<file path="config.mk">
export PLATFORM = asap7
export DESIGN_NAME = id_ex_forward_stage
export DESIGN_NICKNAME = d
export VERILOG_FILES = /design/src/rtl/id_ex_forward_stage.sv
export SDC_FILE = /design/constraint.sdc
export NUM_CORES = 1
export LEC_CHECK = 0
export BUFFER_PORTS_ARGS = -buffer_cell BUFx2_ASAP7_75t_R
export CORE_MARGIN = 1
export CORE_UTILIZATION = 42
export CORNER = TC
export CTS_BUF_LIST = BUFx8_ASAP7_75t_R
export DETAILED_ROUTE_END_ITERATION = 10
export GPL_TIMING_DRIVEN = 0
export MAX_ROUTING_LAYER = M5
export PLACE_DENSITY = 0.79
export SETUP_SLACK_MARGIN = 2.0
export SYNTH_ARGS = -nofsm -noshare
export SYNTH_HDL_FRONTEND = slang
export SYNTH_SLANG_ARGS = --single-unit
</file>
<file path="constraint.sdc">
# times in ps, capacitances in fF
create_clock -name clk -period 206 [get_ports clk]
set_input_delay 41.2 -clock clk [delete_from_list [all_inputs] [get_ports clk]]
set_output_delay 41.2 -clock clk [all_outputs]
set_load 1 [all_outputs]
</file>
<file path="src/rtl/id_ex_forward_stage.sv">
// id_ex_forward_stage: ID/EX pipeline register for the five-stage MIPS core.
// Also detects load-use hazards (stalling PC and IF/ID), turns flushes and
// stalls into bubbles, and produces the 2-bit ALU operand forwarding selects.
// Optional feature: define ID_EX_STALL_CNT_EN to add a saturating 16-bit
// stall_count output that counts stalled cycles.
module id_ex_forward_stage #(
    parameter int CTRL_W = 8
) (
    input  logic              clk,
    input  logic              rst_n,
    input  logic              id_valid,
    input  logic [4:0]        id_rs,
    input  logic [4:0]        id_rt,
    input  logic [4:0]        id_rd,
    input  logic              id_uses_rt,
    input  logic [31:0]       id_rs_data,
    input  logic [31:0]       id_rt_data,
    input  logic [31:0]       id_imm,
    input  logic              id_mem_read,
    input  logic              id_reg_write,
    input  logic [CTRL_W-1:0] id_ctrl,
    input  logic              flush,
    input  logic              exmem_reg_write,
    input  logic              memwb_reg_write,
    input  logic [4:0]        exmem_rd,
    input  logic [4:0]        memwb_rd,
    output logic              stall,
    output logic              ex_valid,
    output logic              ex_mem_read,
    output logic              ex_reg_write,
    output logic [4:0]        ex_rs,
    output logic [4:0]        ex_rt,
    output logic [4:0]        ex_rd,
    output logic [31:0]       ex_rs_data,
    output logic [31:0]       ex_rt_data,
    output logic [31:0]       ex_imm,
    output logic [CTRL_W-1:0] ex_ctrl,
`ifdef ID_EX_STALL_CNT_EN
    output logic [15:0]       stall_count,
`endif
    output logic [1:0]        forward_a,
    output logic [1:0]        forward_b
);

    // Select codes for the ALU operand muxes; 2'b11 is never produced.
    localparam logic [1:0] FWD_REG   = 2'b00;
    localparam logic [1:0] FWD_MEMWB = 2'b01;
    localparam logic [1:0] FWD_EXMEM = 2'b10;

    logic load_dep;

    // A load in EX whose destination is read by the instruction in ID must
    // hold ID for one cycle; $0 never creates a dependency, and a flush
    // kills the consumer so there is nothing left to hold.
    assign load_dep = (ex_rd == id_rs) | (id_uses_rt & (ex_rd == id_rt));
    assign stall    = ex_valid & ex_mem_read & id_valid & (ex_rd != 5'd0)
                      & load_dep & ~flush;

    // Pipeline register: synchronous clear, bubble on flush/stall, else load.
    always_ff @(posedge clk) begin
        // NOTE: sequential state uses non-blocking assignments so every
        // register samples the pre-edge values of its neighbours.
        if (!rst_n) begin
            ex_valid     <= 1'b0;
            ex_mem_read  <= 1'b0;
            ex_reg_write <= 1'b0;
            ex_rs        <= '0;
            ex_rt        <= '0;
            ex_rd        <= '0;
            ex_rs_data   <= '0;
            ex_rt_data   <= '0;
            ex_imm       <= '0;
            ex_ctrl      <= '0;
        end else begin
            // Operand fields load unconditionally; in a bubble they are
            // don't-care because ex_valid gates every downstream use.
            ex_rs      <= id_rs;
            ex_rt      <= id_rt;
            ex_rd      <= id_rd;
            ex_rs_data <= id_rs_data;
            ex_rt_data <= id_rt_data;
            ex_imm     <= id_imm;
            if (flush | stall) begin
                ex_valid     <= 1'b0;
                ex_mem_read  <= 1'b0;
                ex_reg_write <= 1'b0;
                ex_ctrl      <= '0;
            end else begin
                ex_valid     <= id_valid;
                ex_mem_read  <= id_mem_read;
                ex_reg_write <= id_reg_write;
                ex_ctrl      <= id_ctrl;
            end
        end
    end

    // Forwarding selects: EX/MEM (younger) beats MEM/WB; $0 never forwards.
    always_comb begin
        // NOTE: defaults first so every path assigns both selects and no
        // latch is inferred.
        forward_a = FWD_REG;
        forward_b = FWD_REG;
        if (ex_valid) begin
            if (exmem_reg_write && (exmem_rd != 5'd0) && (exmem_rd == ex_rs))
                forward_a = FWD_EXMEM;
            else if (memwb_reg_write && (memwb_rd != 5'd0) && (memwb_rd == ex_rs))
                forward_a = FWD_MEMWB;

            if (exmem_reg_write && (exmem_rd != 5'd0) && (exmem_rd == ex_rt))
                forward_b = FWD_EXMEM;
            else if (memwb_reg_write && (memwb_rd != 5'd0) && (memwb_rd == ex_rt))
                forward_b = FWD_MEMWB;
        end
    end

`ifdef ID_EX_STALL_CNT_EN
    // Saturating count of stalled cycles; flush-only cycles do not count
    // because stall is already suppressed by flush.
    always_ff @(posedge clk) begin
        if (!rst_n)
            stall_count <= '0;
        else if (stall && (stall_count != 16'hFFFF))
            stall_count <= stall_count + 16'd1;
    end
`endif

endmodule

</file>
# After elaboration in Yosys (flattened, before gate mapping)
# Cells that the tools add are included.
# totals
regBits,122
word_cells,42
output_inout_bits,127
in_bits,138
# classes
bitwise,10
eq_ne,6
n_mux,6
reduce_logical,10
# op_table
op,n
equality test 5 bit,6
nonzero test 5 bit,3
two-way mux 2 bit,4
bitwise AND 1 bit,6
logical AND 1 bit,6
two-way mux 1 bit,2
inverter 1 bit,2
bitwise OR 1 bit,2
OR reduction 2 bit,1

# Depth between registers and ports, before layout
# Gate-level depths: netlist of run 1.
# depth
word_depth,7
ltp_mapped,5
ltp_nobuf,4

# Worst setup path after synthesis of run 1
# Ideal clock, no wire load.
# synth_timing
kind,flip-flop to output port
start,reg ex_rd[2]
end,out stall
arrival_ps,191.8
t_required_ps,164.8
path_slack_ps,-27.0
path_buffers,1
path_stages_with_launch,5
path_cell_list,DFFHQNx1 AND5x1 OR5x1 BUFx2 NOR2x1
# synth_via
elab_chain_len,5
elab_cells_between_ends,8
classes_between,eq/ne (2); bitwise (5); reduce/logical (1)
# synth_rtl
item,line_no,text
start: declaration,33,"output logic [4:0] ex_rd,"
start signal: assignment,79,ex_rd <= id_rd;
equality test 5 bit,55,assign load_dep = (ex_rd == id_rs) | (id_uses_rt & (ex_rd == id_rt));
bitwise AND 1 bit,55,
bitwise OR 1 bit,55,
bitwise AND 1 bit * (2 in a row),57,& load_dep & ~flush;
end: declaration,27,"output logic stall,"
# Mark *: on every way between the ends. The rest lies on a longest branch, timed or not.

# Worst setup path after layout of run 1
# Ends and elaborated chain as after synthesis.

==> results of run 1 <==
report_power, final:
group / switching (W) / internal (W)
combinational: 0.0000847 / 0.000157
clock: 0.000257 / 0.000341
sequential: 0.0000142 / 0.000727
total: 0.000356 / 0.00123
placed cells by master, fill, tap and decap left out, types with 2 or more instances in the layout:
cell and instances:
OR3x1 2, AND5x2 2, INVx2 14, DFFHQNx1 122, OR5x1 3, BUFx3 33, BUFx2 358, BUFx8 20
AND4x1 4, XNOR2x2 10, INVx3 2, AND3x1 2, INVx1 119, NAND2x1 2, AND2x2 112, OA21x2 2
BUFx6f 4, OR4x1 2, OA211x2 10, NOR2x1 2, XOR2x2 18
stage by stage:
stage | utilization | worst slack, ps | total power, W
6_report | 0.677 | -109 | 0.00158
2_1_floorplan | - | -23.2 | 0.000858
3_3_place_gp | 0.579 | -49.9 | 0.000954
4_1_cts | 0.670 | -112 | 0.00158
3_5_place_dp | 0.579 | -51.1 | 0.000957
5_1_grt | 0.677 | -118 | 0.00162
worst max-delay path, cell delays in order (launching register included):
cell and delay (ps):
DFFHQNx1 69, AND5x1 33, OR5x1 57, BUFx6f 28
NOR2x2 9, BUFx3 17
how the worst min path moves through the flow:
| stage | from | to | slack, ps | cells past startpoint |
|---|---|---|---|---|
| finish | id_rt[4] | ex_rt[4] | 4 | 2 |
| global route | id_rt[4] | ex_rt[4] | 0.3 | 2 |
| CTS | id_rs[1] | ex_rs[1] | 2 | 2 |
| detailed placement | id_rs_data[5] | ex_rs_data[5] | 64 | 2 |
| global placement | id_rs_data[3] | ex_rs_data[3] | 64 | 2 |
| floorplan | id_imm[0] | ex_imm[0] | 47 | 1 |
metal layers:
layer	share of wire	up-vias	global-route usage
M1	-	2034	-
M2	0.32	2227	0.164
M3	0.47	386	0.196
M4	0.13	154	0.0592
M5	0.084	0	0.0505
M6	0	0	-
M7	0	-	-
repair_timing:
item                                    in CTS  in global routing
endpoints found under the setup margin      19                 32
pin swaps                                   17                 10
cloned                                       0                  1
hold buffers                               101                  2
resized for setup                           21                 16
hold endpoints to repair                   101                  2
setup buffers                               10                  3
sequential cells by signal, summed over array words and instances, names as in the netlist:
signal,flops
ex_ctrl,8
ex_rs,5
ex_rt_data,32
ex_rt,5
ex_reg_write,1
ex_valid,1
ex_rd,5
ex_mem_read,1
ex_imm,32
ex_rs_data,32
logic make-up (layout without fill, tap and decap cells):
logic type      Yosys count  count (layout)  synth area share
compound gates           13              13            0.0247
flops                   122             122             0.592
buf+inv                 138             551             0.108
simple gates            133             133             0.198
xor+xnor                 29              29            0.0776
final cells by class:
type,count,area share
Clock inverter,12,0.00730
Sequential cell,122,0.371
Inverter,124,0.0579
Buffer,14,0.0122
Clock buffer,20,0.0365
Tap cell,88,0.0268
Multi-Input combinational cell,175,0.192
Timing Repair Buffer,381,0.296
==> out/qor.yml, run 1 <==
run:
  drv_cap: 0
timing:
  rsz0062_at_grt: "yes"
  tightest_slew_ps: 52.4
  final-setup-viol-count: 19
  hold_ws_ps: 4.16
  slew_headroom: 0.836
  maxSlewViolCount: 0
  fmax_ghz: 3.17
  post-route-min-period_ps: 315
  finalHoldViolCount: 0
  setup_tns_ps: -1011
  fin_skew_ps: 3.22
  finalWorstSetupSlack_ps: -109
  final.period_utilization: 1.53
worst_setup_path:
  cp_data_required_time_ps: 165
  path_max_fanout: 10
  reg2reg_depth: 7
  reg2reg_to: "ex_ctrl[2]"
  cp-start-kind: "flop"
  critPathKind: "reg -> out"
  startpoint: "ex_rd[2]"
  reg2reg_from: "ex_rd[1]"
  r2r_slack_ps: -56
  cp_data_arrival_time_ps: 274
  cp-end-kind: "output port"
  critPathCapture: "stall"
detailed_routing:
  vias: 4801
  drt-m2-wl_um: 475
  drc: 0
  via_per_inst: 5.13
  wl_m4_um: 191
  drtIter0Drc: 42
  m3_length_um: 705
  routed_wl_um: 1500
  routedWlPerCell_um: 1.60
  ant_nets: 0
  firstDrtPassIters: 4
floorplanning:
  die_height_um: 14.0
  die_w_um: 14.0
  start_util: 0.424
  row_count: 44
  fp.dieArea_um2: 195
  core_area_um2: 142
  ios: 265
power_and_ir_drop:
  p_leak_nw: 86.5
  pwr_density_cell_nw_per_um2: 16500
  ir_worst_vdd_mv: 7.08
clocking:
  clockBufferDepth: 2
  cts_tree: "built"
  cts_buffers: 17
  htree_levels: 4
  cts_root_buffer: "BUFx8"
  cts_sinks: 122
  cts.clk_slew.worst_paths_ps: 14
  clk_latency_ps: 60
synthesis:
  synthMostInstantiatedCell: "INVx1"
  synth_cells: 435
  synth_seq_cells: 122
  synthDistinctLibCells: 19
  mappedNetlistArea_um2: 60.1
  syn_nets: 573
  synth_top_area_cell: "DFFHQNx1"
  ys.flop_type: "DFFHQNx1"
  synth_common_cells: "INVx1, DFFHQNx1, AND2x2"
  yosys_warnings: 1
  synth_area_leaders: "DFFHQNx1, AND2x2, INVx1"
  synth.avg_cell_area_um2: 0.138
  ys_seq_area_frac: 0.592
  synth_top_area_share: 0.592
  async_flop_share: 0
layout:
  seq_area_um2: 35.6
  multi_input_area_um2: 18.5
  layout.cells.non_filler: 936
  n_antenna_cell: 0
  final_area_um2: 95.9
  area_delta_synth_final_pct: 59.5
  finalNetCount: 973
  drive_above_1_share: 0.692
  final.fill_count: 635
global_routing:
  overflow: 0
  grt_first_pass_wirelength_um: 2320
  grt_max_degree: 17
  grt_pass1_vias: 5181
  track_usage: 0.124
placed_design:
  gp_congestion: 0.689
  post-dp-hpwl_um: 1140
  dp.cells: 787
  placed_area_um2: 82.1
  io_buffers: 264
outcome:
  violations: "negative setup slack"
  status: "finished with violations"
worst_hold_path:
  holdCritPathClass: "in -> reg"
No activity file was read; power rests on OpenSTA's default activity.
==> inputs of run 2 (changes only) <==
--- a/config.mk
+++ b/config.mk
@@ -7,14 +7,14 @@
 export LEC_CHECK = 0
 export BUFFER_PORTS_ARGS = -buffer_cell BUFx2_ASAP7_75t_R
 export CORE_MARGIN = 1
-export CORE_UTILIZATION = 42
+export CORE_UTILIZATION = 30
 export CORNER = TC
 export CTS_BUF_LIST = BUFx8_ASAP7_75t_R
 export DETAILED_ROUTE_END_ITERATION = 10
 export GPL_TIMING_DRIVEN = 0
 export MAX_ROUTING_LAYER = M5
-export PLACE_DENSITY = 0.79
 export SETUP_SLACK_MARGIN = 2.0
+export SKIP_CTS_REPAIR_TIMING = 1
 export SYNTH_ARGS = -nofsm -noshare
 export SYNTH_HDL_FRONTEND = slang
 export SYNTH_SLANG_ARGS = --single-unit
==> run 2 against run 1 <==
  * The flow still finishes with violations (negative setup slack)
  * Largest cell class unchanged
  * Wire length is 2.3% higher
  * Register-to-register slack improved by 15 ps
  * Hold slack worse by 0.14 ps
  * Utilization decreased by 19 points
  * Die area is 34% higher
  * Non-clock buffer count is 7 higher
  * Highest routed layer unchanged
  * Clock skew is 0.23 ps higher
  * Sequential power barely moved
==> out/qor.yml, run 2 (same netlist as run 1, synthesis figures left out) <==
clocking:
  clockBufferDepth: 2
  cts_sinks: 122
  clk_latency_ps: 61
  cts_tree: "built"
  cts_root_buffer: "BUFx8"
  cts_buffers: 17
  htree_levels: 4
  cts.clk_slew.worst_paths_ps: 15
floorplanning:
  die_height_um: 16.2
  die_w_um: 16.2
  fp.dieArea_um2: 261
  ios: 265
  row_count: 52
  start_util: 0.304
  core_area_um2: 198
detailed_routing:
  via_per_inst: 4.97
  firstDrtPassIters: 4
  ant_nets: 0
  m3_length_um: 670
  routedWlPerCell_um: 1.60
  dr.max_layer_used: "M5"
  wl_m4_um: 206
  drc: 0
  routed_wl_um: 1530
  vias: 4762
  drt-m2-wl_um: 542
  drtIter0Drc: 80
worst_setup_path:
  path_delay_family: "flip-flops"
  critical-path-slowest-cell: "DFFHQNx1"
  cp_data_arrival_time_ps: 275
  critical_path_buf_inv_count: 2
  cp-end-kind: "output port"
  slowest_delay_ps: 64
  path_cells: "XOR2x2 > AND5x2 > AOI21x1 > BUFx6f > NOR2x2 > BUFx3"
  cp-start-kind: "flop"
  cp_data_required_time_ps: 165
  critPathKind: "reg -> out"
  path_max_fanout: 5
run:
  drv_cap: 0
timing:
  final.period_utilization: 1.54
  tightest_slew_ps: 52.5
  finalWorstSetupSlack_ps: -110
  final-setup-viol-count: 24
  slew_headroom: 0.836
  maxSlewViolCount: 0
  fmax_ghz: 3.16
  rsz0062_at_grt: "yes"
  post-route-min-period_ps: 316
  fin_skew_ps: 3.45
  finalHoldViolCount: 0
global_routing:
  grt_max_degree: 17
  grt_first_pass_wirelength_um: 2200
  track_usage: 0.0880
  overflow: 0
  grt_pass1_vias: 4507
layout:
  area_delta_synth_final_pct: 61.0
  final_cell_mix: "BUFx2, DFFHQNx1, INVx1"
  final_area_um2: 96.9
  layout_commonest_cell: "BUFx2"
  finalNetCount: 980
  largest_registers: "ex_imm (32), ex_rs_data (32), ex_rt_data (32)"
  n_antenna_cell: 0
  drive_above_1_share: 0.697
power_and_ir_drop:
  ir_worst_vdd_mv: 5.01
  p_leak_nw: 87.0
  pwr_density_cell_nw_per_um2: 16400
placed_design:
  io_buffers: 264
  dp_slack_ps: -53.4
  placed_area_um2: 82.6
  post-dp-hpwl_um: 1240
  gp_congestion: 0.613
outcome:
  violations: "negative setup slack"
  status: "finished with violations"
worst_hold_path:
  holdCritPathClass: "in -> reg"
run 2: area by class of cell:
cell class	instances	area, um^2
Buffer	14	1.17
Clock buffer	19	3.32
Clock inverter	12	0.919
Fill cell	986	101
Inverter	124	5.54
Multi-Input combinational cell	175	18.5
Sequential cell	122	35.6
Tap cell	104	3.03
Timing Repair Buffer	388	28.8
run 2: path summary, 6_finish.rpt:
| path | startpoint | end | slack (ps) | depth (start not counted) |
|---|---|---|---|---|
| setup reg to reg | ex_rd[3] | ex_ctrl[0] | -41 | 6 |
| setup / recovery | ex_rd[3] | stall | -110 | 6 |
| hold / removal | id_rt[3] | ex_rt[3] | 4 | 2 |
| hold reg to reg | ex_mem_read | ex_ctrl[7] | 102 | 2 |
run 2: worst reg2reg max path: stages (launching register included):
cell,delay [ps]
DFFHQNx1,64
XOR2x2,42
AND5x2,41
AOI21x1,17
BUFx6f,24
BUFx3,21
OA211x2,32
run 2: layer usage:
| layer | vias to the layer above | GRT usage |
|---|---|---|
| M1 | 2046 | - |
| M2 | 2237 | 0.126 |
| M3 | 345 | 0.117 |
| M4 | 134 | 0.0559 |
| M5 | 0 | 0.0394 |
| M6 | 0 | - |
| M7 | - | - |
run 2: through the flow:
step           total power, W  utilization  std cells  setup TNS, ps  hold slack, ps
2_1_floorplan        0.000858            -        435           -160            47.2
3_3_place_gp         0.000956        0.417        803           -397            63.8
4_1_cts               0.00156        0.439        834           -822           -5.01
3_5_place_dp         0.000958        0.417        803           -413            63.9
5_1_grt               0.00164        0.489        958          -1131           0.409
6_report              0.00159        0.489        958           -941            4.01
run 2: where the power goes:
part	internal (W)	switching (W)	leakage (nW)	total (W)
registers	0.000726	0.0000142	27.8	0.000740
logic	0.000158	0.0000839	53.7	0.000242
clock network	0.000333	0.000278	5.53	0.000611
==> inputs of run 3 (changes only) <==
==> constraint.sdc (replaced) <==
# times in ps, capacitances in fF
create_clock -name clk -period 206 [get_ports clk]
set_input_delay 20.6 -clock clk [delete_from_list [all_inputs] [get_ports clk]]
set_output_delay 20.6 -clock clk [all_outputs]
set_load 1 [all_outputs]
==> run 3 against run 2 <==
  * The run ends with negative hold slack, negative setup slack unresolved
  * Sequential power barely moved
  * Via count rose by 6.4%
  * Clock skew is 0.58 ps higher
  * Critical path type unchanged
==> out/qor.yml, run 3 (same netlist as run 1, synthesis figures left out) <==
timing:
  final-setup-viol-count: 16
  post-route-min-period_ps: 297
  rsz0062_at_grt: "yes"
  hold_ws_ps: -22.4
  tightest_slew_ps: 49.9
  slew_headroom: 0.844
  finalWorstSetupSlack_ps: -91.2
  fin_skew_ps: 4.03
  final.period_utilization: 1.44
  fmax_ghz: 3.37
  finalHoldViolCount: 36
  setup_tns_ps: -1024
  maxSlewViolCount: 0
clocking:
  cts_buffers: 17
  clockBufferDepth: 2
  htree_levels: 4
  cts_root_buffer: "BUFx8"
  cts_sinks: 122
  clk_latency_ps: 62
  cts.clk_slew.worst_paths_ps: 16
  cts_tree: "built"
detailed_routing:
  firstDrtPassIters: 6
  routed_wl_um: 1610
  routedWlPerCell_um: 1.57
  via_per_inst: 4.95
  ant_nets: 0
  vias: 5067
  drc: 0
  drtIter0Drc: 51
layout:
  area_delta_synth_final_pct: 69.1
  drive_above_1_share: 0.712
  final_util: 0.514
  finalNetCount: 1045
  largest_registers: "ex_imm (32), ex_rs_data (32), ex_rt_data (32)"
  n_antenna_cell: 0
  final_cell_mix: "BUFx2, INVx1, DFFHQNx1"
  layout_commonest_cell: "BUFx2"
worst_setup_path:
  cp_data_required_time_ps: 185
  cp_data_arrival_time_ps: 277
  cp-end-kind: "output port"
  critPathKind: "reg -> out"
  path_max_fanout: 3
  cp-start-kind: "flop"
power_and_ir_drop:
  ir_worst_vdd_mv: 6.07
  pwr_density_cell_nw_per_um2: 16000
  p_leak_nw: 91.8
  power_w: 0.00163
floorplanning:
  core_area_um2: 198
  start_util: 0.304
  die_height_um: 16.2
  ios: 265
  row_count: 52
  fp.dieArea_um2: 261
  die_w_um: 16.2
outcome:
  status: "finished with violations"
  violations: "negative hold slack, negative setup slack"
global_routing:
  grt_max_degree: 17
  grt_first_pass_wirelength_um: 2200
  overflow: 0
  grt_pass1_vias: 4556
  track_usage: 0.0880
placed_design:
  io_buffers: 264
  post-dp-hpwl_um: 1240
  gp_congestion: 0.603
worst_hold_path:
  holdCritPathClass: "in -> reg"
run:
  drv_cap: 0
## run 3: cell count changes in the layout (fill, tap and decap cells not counted)
cell,before,now
INVx5,2,4
BUFx3,38,19
BUFx8,19,18
BUFx2,362,441
BUFx6f,2,6
INVx1,117,123
INVx2,11,4
INVx4,4,3
INVx6,0,2
BUFx4f,0,1
## run 3: cell type report
type / count / area [um^2]
Timing Repair Buffer: 453 / 33.6
Multi-Input combinational cell: 175 / 18.5
Tap cell: 104 / 3.03
Sequential cell: 122 / 35.6
Clock inverter: 14 / 1.21
Clock buffer: 18 / 3.15
Buffer: 14 / 1.17
Inverter: 124 / 5.45
Fill cell: 957 / 96.2
## run 3: metrics by stage
step           area, um^2  std cells  setup slack (ps)
2_1_floorplan        60.2        435             -8.32
3_3_place_gp         82.4        803             -34.9
3_5_place_dp         82.4        803             -35.3
4_1_cts              86.8        835              -104
5_1_grt               102       1024              -101
6_report              102       1024             -91.2
## run 3: worst paths after layout
check | slack, ps | end | start | cells past startpoint
max reg2reg | -85 | ex_ctrl[0] | ex_rd[2] | 8
min reg2reg | 106 | ex_ctrl[7] | ex_mem_read | 2
min | -22 | ex_rs_data[18] | id_rs_data[18] | 2
max | -91 | forward_a[0] | ex_rs[0] | 5
## run 3: where the power goes
group	internal [W]	leakage (nW)	switching [W]
Sequential	0.000725	27.8	0.0000148
Combinational	0.000171	58.4	0.0000887
Clock	0.000327	5.70	0.000301
## run 3: worst max-delay path: stages (launching register included)
cell and delay, ps:
DFFHQNx1 62, XNOR2x2 39, OR3x1 29, OR4x1 44
AND4x1 21, BUFx3 18
## run 3: per-layer routing
metal | GRT usage | up-vias | share of wire | wire length, um
M1 | - | 2178 | - | -
M2 | 0.122 | 2378 | 0.32 | 520
M3 | 0.121 | 362 | 0.47 | 749
M4 | 0.0489 | 149 | 0.13 | 210
M5 | 0.0453 | 0 | 0.078 | 125
M6 | - | 0 | 0 | 0
M7 | - | - | 0 | 0
